[src/rtl/mac_acc.sv]
// Accumulate stage behind the Booth multiplier: sums a packet of signed products
// into a guard-bit-extended accumulator and presents the dot-product with count/overflow.
module mac_acc #(
    parameter int WIDTH     = 8,
    parameter int ACC_WIDTH = 2*WIDTH+8,
    parameter int CNT_WIDTH = 8,
    parameter bit SAT       = 1'b1
) (
    input  logic                 clk,
    input  logic                 rst_n,
    input  logic                 in_valid,
    output logic                 in_ready,
    input  logic [2*WIDTH-1:0]   mul2acc,
    input  logic                 in_first,
    input  logic                 in_last,
    output logic                 out_valid,
    input  logic                 out_ready,
    output logic [ACC_WIDTH-1:0] acc_out,
    output logic [CNT_WIDTH-1:0] out_count,
    output logic                 out_ovf,
    output logic                 restart
);

    typedef enum logic [1:0] {IDLE, ACCUM, DONE} state_t;

    state_t               state_q;
    logic [ACC_WIDTH-1:0] acc_q, acc_d, p;
    logic [ACC_WIDTH:0]   sum;
    logic [CNT_WIDTH-1:0] cnt_q, cnt_d;
    logic                 ovf_q, ovf_d, valid_q, restart_q;
    logic                 accept, overflow;

    always_comb begin
        p = {ACC_WIDTH{mul2acc[2*WIDTH-1]}};
        p[2*WIDTH-1:0] = mul2acc;
    end

    // One extra bit lets the top-two-bits test catch overflow in either direction.
    assign sum      = {acc_q[ACC_WIDTH-1], acc_q} + {p[ACC_WIDTH-1], p};
    assign overflow = sum[ACC_WIDTH] ^ sum[ACC_WIDTH-1];

    always_comb begin
        acc_d = sum[ACC_WIDTH-1:0];
        if (overflow && SAT) begin
            acc_d = sum[ACC_WIDTH] ? {1'b1, {(ACC_WIDTH-1){1'b0}}}
                                   : {1'b0, {(ACC_WIDTH-1){1'b1}}};
        end
    end

    assign ovf_d    = ovf_q | overflow;
    assign cnt_d    = (&cnt_q) ? cnt_q : cnt_q + CNT_WIDTH'(1);
    assign in_ready = rst_n && (state_q != DONE);
    assign accept   = in_valid && in_ready;

    always_ff @(posedge clk) begin
        if (!rst_n) begin
            state_q   <= IDLE;
            acc_q     <= '0;
            cnt_q     <= '0;
            ovf_q     <= 1'b0;
            valid_q   <= 1'b0;
            restart_q <= 1'b0;
        end else begin
            restart_q <= 1'b0;
            case (state_q)
                IDLE: begin
                    if (accept) begin
                        acc_q   <= p;
                        cnt_q   <= CNT_WIDTH'(1);
                        ovf_q   <= 1'b0;
                        state_q <= in_last ? DONE : ACCUM;
                        valid_q <= in_last;
                    end
                end
                ACCUM: begin
                    if (accept) begin
                        // A new first beat throws away the partial sum and starts over.
                        if (in_first) begin
                            acc_q     <= p;
                            cnt_q     <= CNT_WIDTH'(1);
                            ovf_q     <= 1'b0;
                            restart_q <= 1'b1;
                        end else begin
                            acc_q <= acc_d;
                            cnt_q <= cnt_d;
                            ovf_q <= ovf_d;
                        end
                        if (in_last) begin
                            state_q <= DONE;
                            valid_q <= 1'b1;
                        end
                    end
                end
                DONE: begin
                    if (out_ready) begin
                        state_q <= IDLE;
                        valid_q <= 1'b0;
                    end
                end
                default: begin
                    state_q <= IDLE;
                    valid_q <= 1'b0;
                end
            endcase
        end
    end

    assign out_valid = valid_q;
    assign acc_out   = acc_q;
    assign out_count = cnt_q;
    assign out_ovf   = ovf_q;
    assign restart   = restart_q;

endmodule

[config.mk]
export PLATFORM = asap7
export DESIGN_NAME = mac_acc
export DESIGN_NICKNAME = d
export VERILOG_FILES = /design/src/rtl/mac_acc.sv
export SDC_FILE = /design/constraint.sdc
export NUM_CORES = 1
export LEC_CHECK = 0
export BUFFER_PORTS_ARGS = -buffer_cell BUFx2_ASAP7_75t_R
export CORE_ASPECT_RATIO = 0.8
export CORE_MARGIN = 3
export CORE_UTILIZATION = 50
export CORNER = BC
export DETAILED_ROUTE_END_ITERATION = 10
export GPL_ROUTABILITY_DRIVEN = 0
export PLACE_DENSITY = 0.73
export SYNTH_ARGS = -nofsm -noshare
export SYNTH_HDL_FRONTEND = slang
export SYNTH_SLANG_ARGS = --single-unit
[constraint.sdc]
# times in ps, capacitances in fF
create_clock -name clk -period 491 [get_ports clk]
set_clock_uncertainty 20 [all_clocks]
set_input_delay 98.2 -clock clk [delete_from_list [all_inputs] [get_ports clk]]
set_output_delay 98.2 -clock clk [all_outputs]
set_load 5 [all_outputs]
==> impl_summary.md, run 1 <==
Pwr
Cell internal power was estimated by the tool at 0.269 mW. The sequential power share is 0.334. The design draws 0.413 mW. The fraction of power consumed by combinational cells is 0.477.

The share of total power in the clock network is 0.189. The cell area power density is 7490 nW/um2. The worst-case IR drop observed on VDD is 3.97 mV. The total leakage power is 38.1 nW. Summed over all nets, the switching power comes to 0.144 mW. The proportion of total power due to net switching is 0.348.

Hold path
The launch point of the worst hold path is out_ovf. For hold timing, the worst endpoint is out_ovf. The worst hold path belongs to the class flop to flop. Counting instances, the worst hold path has a depth of 2.

STA
The remaining max-slew budget at the tightest pin is 0.730. The time the worst path needs with I/O delays and setup is 436 ps. The final worst hold slack is 26.7 ps. The count of endpoints failing hold in the final timing report was 0.

Adding up every negative setup slack in the final design gives 0 ps. Setup repair after global routing left no endpoint under its margin. Based on the critical path, the design can be clocked at up to 2290 MHz.

The transition time at the pin with the least slew margin is 86.3 ps. The number of max-slew violations in the final report came to 0. The final worst-path cycle share is 0.888.

Setup violations remaining at the end of the flow were counted as 0.

CTS
TritonCTS built the clock tree. The post-cts repair resize count is 0. No sink is reached through more buffers than the 2 on the longest clock path. The tree built by TritonCTS fans out to 36 sinks. TritonCTS created 5 clock buffers. The buffer count from post-CTS setup fixing is 0. The number of hold buffers added after CTS was 0. For the worst-skew pair, the clock arrives at the later sink with an insertion delay of 42 ps. The H-tree was split into 2 levels. The root buffer cell is BUFx4_ASAP7_75t_R. Clock-pin slew was measured on the worst setup and hold paths at 16 ps.

Synthesis
In this run the mean area of a mapped cell was 0.117 um2. The basic-gate share of the synthesized area counting and, or, nand and nor cells is 0.226. By instance count, the leading cell after synthesis is INVx1_ASAP7_75t_R. The post-synthesis instance total is 411.

Ranked by total cell area, the synthesized netlist is headed by DFFHQNx1_ASAP7_75t_R (22%), XNOR2x2_ASAP7_75t_R (8.0%), AO21x1_ASAP7_75t_R (7.8%), AND2x2_ASAP7_75t_R (6.2%), OA211x2_ASAP7_75t_R (5.8%). The portion of the post-synthesis area used by sequential elements is 0.219. The warning count from the yosys run is 1. Of the total synthesized cell area, the portion taken by full adders, half adders and majority gates is 0.0194. After synthesis, the largest family of logic cells by area is compound AO/OA/AOI/OAI gates.

The synthesized net count is 435. By count the netlist is led by INVx1_ASAP7_75t_R (47), AO21x1_ASAP7_75t_R (43), DFFHQNx1_ASAP7_75t_R (36), AND2x2_ASAP7_75t_R (34). The combined area of all synthesized cells is 48.0 um2. In this run, distinct cell masters in the synthesized netlist total 38. The number of synthesized register bits is 36. The fraction of registers with async set or reset after synthesis is 0. The biggest area contributor in the post-synthesis netlist is DFFHQNx1_ASAP7_75t_R. The top cell type's share of synthesized area is 0.219. The most used flip-flop cell after synthesis is DFFHQNx1_ASAP7_75t_R.

The fraction of the mapped netlist area in compound gates is 0.305. The synthesized-area fraction occupied by xor and xnor cells is 0.145.

Setup path
The critical path is of the input port to flop type. The arrival time at the worst endpoint is 456 ps. The worst setup path is launched from an input port. The largest fanout on the critical path is 11. The worst-case register-to-register setup slack is 80 ps.

For the worst setup path, the data required time is 511 ps. Measured in cells, the most critical reg-to-reg path has a length of 14. The endpoint kind of the worst setup timing path is a flop. The end of the worst register-to-register path is acc_out[1]. The worst register-to-register path begins at acc_out[5].

Route
The number of routed nets with antenna violations is 0. The count of TritonRoute iterations in the first routing pass is 4. The final layout contains routed wiring with a total length of 1.19 mm.

Dividing the detail-routed via count by the number of cells gives 7.58. The count of unresolved DRC violations after routing is 0. The final routed wire length divided by cell count is 2.22 um. The via count of the routed design is 4071. The first routing iteration left 122 violations.

Final layout
The number of antenna diodes is 0. The synthesis-to-layout area growth is 14.7%. Once layout is done, the placed cells without fillers occupy 55.1 um2. The proportion of layout cells with a drive suffix above 1 is 0.493. The net count reported at finish is 499. Counting the fill cells in the layout gives 514. The post-layout instance count excluding filler cells is 537.

GRT
The first global-routing pass estimated 1.81 mm of wire. The via count of the first global-routing pass is 3669. The global route total overflow is 0.

The largest net degree at the start of global routing is 32. Across every metal layer, demand over resource in global routing totals 0.0555.

Placed design
The number of buffers added on ports is 57. The wire-length estimate of the detail-placed layout is 945 um. In this run, placement finished with an instance count of 530.

In this run the cell area measured after placement is 54.3 um2.

Run
The max-capacitance violation count is 0.

Floorplanning
The die covers 250 um2. For this design the top-level I/O count stands at 58. The die is 14.8 um tall. The die extent in x is 17.0 um. The initial core utilization is 0.526. The cell row count is 31. The core box area is 91.3 um2.

Outcome
The run finished with clean final reports.
[sequential cells by signal, summed over array words and instances (netlist names)]
name and count:
acc_out 24, out_count 8, state_q 2, out_ovf 1, restart 1
[cells in the final DEF, fill, tap and decap left out, types with 3 or more instances in the layout]
master and count:
OAI21x1_ASAP7_75t_R 4, AND3x1_ASAP7_75t_R 21, AO32x1_ASAP7_75t_R 9, XNOR2x2_ASAP7_75t_R 24, OR2x2_ASAP7_75t_R 15, AND2x2_ASAP7_75t_R 34
BUFx4_ASAP7_75t_R 5, OR5x1_ASAP7_75t_R 3, NAND2x1_ASAP7_75t_R 14, INVx1_ASAP7_75t_R 47, XOR2x2_ASAP7_75t_R 14, OR3x1_ASAP7_75t_R 14
NOR2x1_ASAP7_75t_R 3, OA211x2_ASAP7_75t_R 24, XNOR2x1_ASAP7_75t_R 5, MAJx2_ASAP7_75t_R 4, AO22x1_ASAP7_75t_R 7, OA21x2_ASAP7_75t_R 18
INVx2_ASAP7_75t_R 6, AO221x1_ASAP7_75t_R 13, BUFx3_ASAP7_75t_R 21, AND4x1_ASAP7_75t_R 8, AO21x1_ASAP7_75t_R 43, BUFx2_ASAP7_75t_R 58
OR4x1_ASAP7_75t_R 7, DFFHQNx1_ASAP7_75t_R 36
[cell families after synthesis]
family,Yosys count
XOR/XNOR,43
adder cells (fa/ha/maj),6
AND/OR/NAND/NOR,120
buffers and inverters,76
flip-flops,36
AO/OA/AOI/OAI,130
[through the flow]
stage	utilization	worst slack, ps
detailed placement	0.595	6.38
finish	0.604	55.1
global placement	0.595	13.2
floorplan	-	18.4
global route	0.604	45.3
CTS	0.604	57.1
[power by group through the flow]
stage	clock network [mW]	registers [mW]	logic, mW
2_1_floorplan	0	0.133	0.168
4_1_cts	0.0789	0.138	0.197
3_5_place_dp	0	0.142	0.197
3_3_place_gp	0	0.142	0.195
5_1_grt	0.0820	0.139	0.205
6_report	0.0781	0.138	0.197
[worst max path at each step]
stage | startpoint | end | slack (ps) | cells past startpoint
5_1_grt | mul2acc[11] | acc_out[1] | 45 | 15
3_3_place_gp | mul2acc[11] | acc_out[4] | 13 | 15
6_report | mul2acc[11] | acc_out[1] | 55 | 15
3_5_place_dp | mul2acc[11] | acc_out[1] | 6 | 15
4_1_cts | mul2acc[11] | acc_out[1] | 57 | 15
2_1_floorplan | mul2acc[5] | acc_out[7] | 18 | 15
[metal layers]
| metal | track usage | wire, um | up-vias |
|---|---|---|---|
| M7 | 0 | 0 | - |
| M6 | 0 | 0 | 0 |
| M5 | 0.0148 | 50 | 2 |
| M4 | 0.0304 | 171 | 40 |
| M3 | 0.0994 | 512 | 279 |
| M2 | 0.126 | 460 | 2183 |
| M1 | - | - | 1567 |
[final cells by class]
| class | instances | area (um2) | share of cell area |
|---|---|---|---|
| clock buffer | 7 | 0.816 | 0.0148 |
| tap | 62 | 1.81 | 0.0328 |
| sequential | 36 | 10.5 | 0.190 |
| inverter | 55 | 2.55 | 0.0463 |
| timing repair buffer | 78 | 5.99 | 0.109 |
| multi-input combinational | 299 | 33.4 | 0.607 |
[critical path, cell delays in order]
cell and delay [ps]:
BUFx2_ASAP7_75t_R 15, XNOR2x2_ASAP7_75t_R 24, AND2x2_ASAP7_75t_R 17, AND2x2_ASAP7_75t_R 16
AND3x1_ASAP7_75t_R 19, AOI211x1_ASAP7_75t_R 17, AO22x2_ASAP7_75t_R 26, OR4x1_ASAP7_75t_R 26
AO22x2_ASAP7_75t_R 20, FAx1_ASAP7_75t_R 46, BUFx3_ASAP7_75t_R 20, AO21x1_ASAP7_75t_R 33
OR2x2_ASAP7_75t_R 31, AO21x1_ASAP7_75t_R 17, OA211x2_ASAP7_75t_R 26
Note: power is estimated with default switching activity, not from simulation.
==> run 2, diff against run 1 <==
--- a/config.mk
+++ b/config.mk
@@ -12,7 +12,7 @@
 export CORNER = BC
 export DETAILED_ROUTE_END_ITERATION = 10
 export GPL_ROUTABILITY_DRIVEN = 0
-export PLACE_DENSITY = 0.73
+export PLACE_DENSITY = 0.76
 export SYNTH_ARGS = -nofsm -noshare
 export SYNTH_HDL_FRONTEND = slang
 export SYNTH_SLANG_ARGS = --single-unit
==> constraint.sdc (replaced) <==
# times in ps, capacitances in fF
create_clock -name clk -period 400 [get_ports clk]
set_clock_uncertainty 20 [all_clocks]
set_input_delay 80 -clock clk [delete_from_list [all_inputs] [get_ports clk]]
set_output_delay 80 -clock clk [all_outputs]
set_load 5 [all_outputs]
==> impl_summary.md, run 2 (synthesis results as in run 1) <==
Floorplanning
The die height is 14.8 um. The floorplan has 31 rows. In this run the count of I/O pins placed on the die edge is 58. The initial utilization of the core area, before any placement, comes to 0.526. In this run the standard cell core region covers 91.3 um2.

The floorplan step set the die width to 17.0 um. The floorplan die area is 250 um2.

STA
Based on the critical path, the design can be clocked at up to 2550 MHz. The transition time at the pin with the least slew margin is 94.1 ps. The final setup violation count is 0. The smallest setup slack after layout is 7.80 ps. The tightest hold path in the finished design has a slack of 26.2 ps. The number of max-slew violations in the final report is 0. After routing, the total negative slack on setup checks comes to 0 ps. The count of endpoints failing hold in the final timing report is 0. The remaining max-slew budget at the tightest pin is 0.706. Of the available clock period, the critical path in the final layout requires 0.980.

The clock period could shrink to 392 ps.

Hold path
The startpoint identified for the worst hold timing path is out_ovf. The worst hold path terminates at out_ovf. Along the worst hold path, the cell count comes to 2.

The worst hold path belongs to the class flop to flop.

CTS
No sink is reached through more buffers than the 2 on the longest clock path. The root buffer cell is BUFx4_ASAP7_75t_R. For the worst-skew pair, the clock arrives at the later sink with an insertion delay of 42 ps. Clock tree synthesis found a total of 36 sinks. The number of CTS-inserted buffers is 5. The register clock-pin slew on the reported worst setup and hold paths is 17 ps.

The CTS H-tree depth is 2. The CTS tree is built.

Route
The via count of the routed design is 4299. In this run, the number of DRC markers left after iteration 0 of detailed routing was 119. The number of routed nets with antenna violations is 0. The post-detailed-route via-to-cell ratio is 7.32.

In the routed design, unresolved DRC markers number 0. After detailed routing, the average wire length per cell comes to 2.09 um. Summed over all layers, the routed wires come to 1.23 mm.

For this run, the detailed router's first-pass iteration total came to 4.

Pwr
The cell internal power dissipation is 0.355 mW. The sequential power share is 0.304. The net switching power figure is 0.188 mW.

Power comes to 0.543 mW. The share of total power in the clock network is 0.187. Of the total power, the share spent switching nets is 0.346. The largest vdd supply drop is 4.15 mV.

Of the total power, combinational logic draws 0.509. The cell area power density is 9060 nW/um2. For this design the static power due to leakage is 43.0 nW.

Placed design
In this run the tool buffered the top-level ports with 57 buffer cells. The placed wire-length estimate is 959 um. The worst slack at placement is -55.8 ps. The placement-stage cell area is 58.4 um2. Once placement completed, the tool counted placed cells totaling 576.

Setup path
The end of the worst register-to-register path is acc_out[1]. The startpoint identified for the worst register-to-register timing path is acc_out[6]. The worst-case register-to-register setup slack is 11 ps. The endpoint kind of the worst setup timing path is a flop. For the worst setup path, the data required time is 421 ps. Of all nets on the critical path, the largest fanout is 12. The worst setup path is launched from an input port. The number of cell instances on the worst register-to-register path is 15. The critical path is of the input port to flop type. The arrival time at the worst endpoint is 413 ps.

GRT
The all-layer global routing usage is 0.0572. The via count of the first global-routing pass is 3862. The first global-routing pass estimated 1.89 mm of wire. Summed over all layers, the global routing overflow is 0. The largest net degree at the start of global routing is 31.

Run
The max-capacitance violation count is 0.

Final layout
In the layout the commonest cells are BUFx3_ASAP7_75t_R (72), BUFx2_ASAP7_75t_R (55), INVx1_ASAP7_75t_R (47). The register with the most flip-flops in the layout has 24 of them. The utilization of the core after routing is 0.657.

The number of antenna diodes is 0. The post-layout instance count excluding filler cells is 587. After routing the design area is 59.9 um2. The synthesis-to-layout area growth is 24.8%. After the last flow step, the layout net total stands at 548. Of the cells placed in the final design, the portion with a size suffix greater than 1 is 0.545. Leaving out fill and tap cells, the most frequent cell in the layout is BUFx3_ASAP7_75t_R.

Outcome
The run finished with clean final reports.
-- run 2: critical path, stage by stage --
cell and delay, ps:
BUFx2_ASAP7_75t_R 12, XNOR2x2_ASAP7_75t_R 23, AND2x4_ASAP7_75t_R 14, AND3x1_ASAP7_75t_R 20, AO21x2_ASAP7_75t_R 18, AOI211x1_ASAP7_75t_R 17, AO22x2_ASAP7_75t_R 26, OR4x1_ASAP7_75t_R 23
AO22x2_ASAP7_75t_R 22, FAx1_ASAP7_75t_R 37, BUFx3_ASAP7_75t_R 21, OR2x6_ASAP7_75t_R 24, NAND2x2_ASAP7_75t_R 9, NOR2x1_ASAP7_75t_R 7, OR3x1_ASAP7_75t_R 21, AO21x1_ASAP7_75t_R 14
OA211x2_ASAP7_75t_R 25
-- run 2: how the worst max path moves through the flow --
stage                             to  slack [ps]  cells past startpoint        start
after floorplan           acc_out[6]         -40                     16   mul2acc[6]
after global placement    acc_out[6]         -50                     17  mul2acc[10]
after detailed placement  acc_out[6]         -56                     17  mul2acc[10]
after CTS                 acc_out[1]           2                     16  mul2acc[10]
after global routing      acc_out[1]       -0.03                     15   acc_out[6]
final                     acc_out[6]           8                     17   mul2acc[5]
-- run 2: final cells by class --
| class | count | area, um2 |
|---|---|---|
| flip-flops and latches | 36 | 10.5 |
| clock inverters | 1 | 0.0729 |
| well taps | 62 | 1.81 |
| clock buffers | 7 | 0.816 |
| repair buffers | 127 | 10.4 |
| multi-input cells | 299 | 33.8 |
| inverters | 55 | 2.55 |
| fillers | 488 | 31.4 |
-- run 2: layer usage --
layer / up-vias / wire, um / global-route usage
M1: 1665 / - / -
M2: 2303 / 462 / 0.132
M3: 294 / 532 / 0.103
M4: 37 / 181 / 0.0294
M5: 0 / 49 / 0.0139
M6: 0 / 0 / 0
M7: - / 0 / 0
-- run 2: power by group through the flow --
stage / combinational (mW) / sequential, mW / clock [mW]
finish: 0.276 / 0.165 / 0.102
global route: 0.287 / 0.166 / 0.106
CTS: 0.273 / 0.165 / 0.102
detailed placement: 0.271 / 0.170 / 0
global placement: 0.269 / 0.170 / 0
floorplan: 0.209 / 0.164 / 0
-- run 2: repair_timing --
action | in CTS | in global routing
hold buffers | 0 | 0
setup buffers | 0 | 2
setup endpoints to repair | 5 | 13
gates cloned | 0 | 1
pin swaps | 0 | 5
gates resized for setup | 2 | 8
==> run 3, diff against run 2 <==
--- a/config.mk
+++ b/config.mk
@@ -5,14 +5,15 @@
 export SDC_FILE = /design/constraint.sdc
 export NUM_CORES = 1
 export LEC_CHECK = 0
+export ABC_AREA = 1
 export BUFFER_PORTS_ARGS = -buffer_cell BUFx2_ASAP7_75t_R
 export CORE_ASPECT_RATIO = 0.8
 export CORE_MARGIN = 3
-export CORE_UTILIZATION = 50
+export CORE_UTILIZATION = 53
 export CORNER = BC
 export DETAILED_ROUTE_END_ITERATION = 10
 export GPL_ROUTABILITY_DRIVEN = 0
-export PLACE_DENSITY = 0.76
+export PLACE_DENSITY = 0.79
 export SYNTH_ARGS = -nofsm -noshare
 export SYNTH_HDL_FRONTEND = slang
 export SYNTH_SLANG_ARGS = --single-unit
==> impl_summary.md, run 3 <==
Outcome
The flow ran to the end, and the final reports show no timing, DRC or antenna violations.

CTS
The register clock-pin slew on the reported worst setup and hold paths is 19 ps. The number of CTS-inserted buffers is 5. The CTS tree is built. Buffers added to address setup during post-CTS repair amount to 0. The insertion delay to the later sink of the worst-skew pair is 42 ps. The post-cts repair resize count is 0. In this run the clock root is driven by a BUFx4_ASAP7_75t_R.

Counting along the longest clock path gives a buffer depth of 2. The H-tree generated during clock tree synthesis spans 2 levels. The clock drives 36 sinks.

After clock tree synthesis, the flow added hold-fix buffers numbering 0.

Hold path
The worst hold path was traced through 2 stages. The tightest min-delay check is of the flop to flop type.

STA
The final worst hold slack is 25.3 ps. The setup TNS is 0 ps. For the finished layout, the period the worst path requires is 376 ps.

Measured against its own limit, the worst slew margin works out to 0.648. The count of endpoints failing hold in the final timing report came to 0. At the pin with the least slew margin, the transition time is 113 ps. Of the available clock period, the critical path in the final layout requires 0.939. The peak clock frequency supported by timing is 2660 MHz. Setup violations remaining at the end of the flow were counted as 0. The worst path meets setup with 24.2 ps of slack. Setup repair after global routing left no endpoint under its margin. The number of max-slew violations in the final report is 0.

Setup path
Along the worst path, the maximum fanout reaches 5. The worst setup path is launched from a flop. Data on the critical path is required at its endpoint by 410 ps. The worst setup path category is flop to flop. The endpoint kind of the worst setup timing path is a flop. The arrival time at the worst endpoint is 386 ps. The worst register-to-register path has a depth of 17.

Route
The count of unresolved DRC violations after routing is 0. The count of TritonRoute iterations in the first routing pass is 4. Dividing the detail-routed wire length by the instance count gives 2.01 um. After detailed routing, the number of vias per cell comes to 6.66.

The sum of routed wire length over all layers is 1.42 mm. The violation count after the first detailed-route iteration is 75. The via count of the routed design is 4704.

The number of routed nets with antenna violations is 0.

GRT
The global-route wire length before repair is 2.23 mm. The global route total overflow is 0. Entering global routing, the biggest net connects 21 pins. The all-layer global routing usage is 0.0657.

The via count of the first global-routing pass is 4454.

Floorplanning
The floorplan die area is 262 um2. The core region is 97.5 um2. The cell row count is 32. The die extent in x is 17.4 um.

The initial core utilization is 0.560. The boundary pin count is 58. The die is 15.1 um tall.

Final layout
Once layout is complete, the cells apart from fillers number 706. The area growth from synthesis to layout is 23.3%. The net count reported at finish is 665. Leaving out fill and tap cells, the most frequent cell in the layout is INVx1_ASAP7_75t_R. The library cells used most frequently in the layout, excluding fill and tap cells, are INVx1_ASAP7_75t_R (86), BUFx3_ASAP7_75t_R (72), BUFx2_ASAP7_75t_R (57). In the final layout, the share of cells above drive strength 1 is 0.405.

The number of antenna diodes in the final layout is 0. The number of flip-flops under the largest register name is 24.

Synthesis
For this run, the register share of the synthesized area comes to 0.192. After synthesis, the most frequently instantiated cells are INVx1_ASAP7_75t_R (89), AO21x1_ASAP7_75t_R (55), NAND2x1_ASAP7_75t_R (54), AOI21x1_ASAP7_75t_R (41). INVx1_ASAP7_75t_R is the most common cell in the netlist.

The cell taking the most area after synthesis is DFFHQNx1_ASAP7_75t_R. The warning count from the yosys run is 1. The number of synthesized register bits is 36. After technology mapping, the gate count stands at 512. The synthesized net count is 536. The combined area of all synthesized cells is 54.6 um2. The unique cell type count in the Yosys netlist is 35. Of the post-synthesis cell area, the dominant cell type holds 0.192. In the synthesized netlist the dominant register cell turns out to be DFFHQNx1_ASAP7_75t_R. The average cell area after synthesis is 0.107 um2.

The fraction of registers with async set or reset after synthesis is 0. In the post-synthesis netlist, the biggest area contributors are DFFHQNx1_ASAP7_75t_R (19%), AO21x1_ASAP7_75t_R (8.8%), AOI21x1_ASAP7_75t_R (8.8%), NAND2x1_ASAP7_75t_R (8.6%), OAI21x1_ASAP7_75t_R (8.1%).

Pwr
The cell area power density is 7480 nW/um2. Overall power consumption after layout is estimated at 0.504 mW. The largest vdd supply drop is 2.77 mV. In this run the static leakage power is 46.5 nW.

Placed design
Once detailed placement completed, the half-perimeter wirelength came to 1.23 mm. Once placement completed, the tool counted placed cells totaling 698. The worst slack at placement is -19.6 ps. The number of buffers added on ports is 57.

Run
Across the run, the number of max-cap violations was 0.
[run 3: report_power, final]
group / total (mW) / switching [mW] / internal (mW)
Combinational: 0.256 / 0.141 / 0.115
Sequential: 0.155 / 0.00957 / 0.145
Clock: 0.0932 / 0.0499 / 0.0433
[run 3: cell families after synthesis]
group / Yosys count / synth area share
buf+inv: 120 / 0.117
fa+ha+maj: 3 / 0.00987
compound gates: 179 / 0.350
simple gates: 147 / 0.250
flops: 36 / 0.192
xor+xnor: 27 / 0.0811
[run 3: final timing paths]
kind / endpoint / slack, ps / start
max: acc_out[16] / 24 / acc_out[10]
max reg2reg: acc_out[16] / 24 / acc_out[10]
min: out_count[5] / 25 / out_count[5]
min reg2reg: out_count[5] / 25 / out_count[5]
[run 3: cell type report]
class                           instances  area, um2
Clock buffer                            7      0.744
Multi-Input combinational cell        356       37.8
Clock inverter                          1     0.0729
Tap cell                               64       1.87
Timing Repair Buffer                  135       11.3
Fill cell                             511       30.2
Sequential cell                        36       10.5
Inverter                              107       5.09
[run 3: routing by layer]
metal | wire length, um | track usage | up-vias
M5 | 53 | 0.0155 | 0
M7 | 0 | 0 | -
M3 | 672 | 0.132 | 300
M2 | 479 | 0.142 | 2477
M1 | - | - | 1875
M6 | 0 | 0 | 0
M4 | 213 | 0.0274 | 52
[run 3: through the flow]
stage                     cell area (um2)  utilization
final                                67.4        0.691
after global routing                 67.4        0.691
after CTS                            67.4        0.691
after detailed placement             66.5        0.682
after global placement               66.5        0.682
after floorplan                      54.8            -
[run 3: critical path, stage by stage (launching register included)]
cell and delay, ps:
DFFHQNx1_ASAP7_75t_R 48, XOR2x2_ASAP7_75t_R 32, NOR2x1_ASAP7_75t_R 12, AND2x2_ASAP7_75t_R 21, NAND2x1_ASAP7_75t_R 14, INVx1_ASAP7_75t_R 10
OAI21x1_ASAP7_75t_R 7, AOI21x1_ASAP7_75t_R 10, OA21x2_ASAP7_75t_R 18, AOI221x1_ASAP7_75t_R 18, FAx1_ASAP7_75t_R 41, AND2x2_ASAP7_75t_R 23
BUFx3_ASAP7_75t_R 13, NOR2x1_ASAP7_75t_R 7, INVx1_ASAP7_75t_R 22, AOI21x1_ASAP7_75t_R 22, OAI21x1_ASAP7_75t_R 11, AOI21x1_ASAP7_75t_R 11
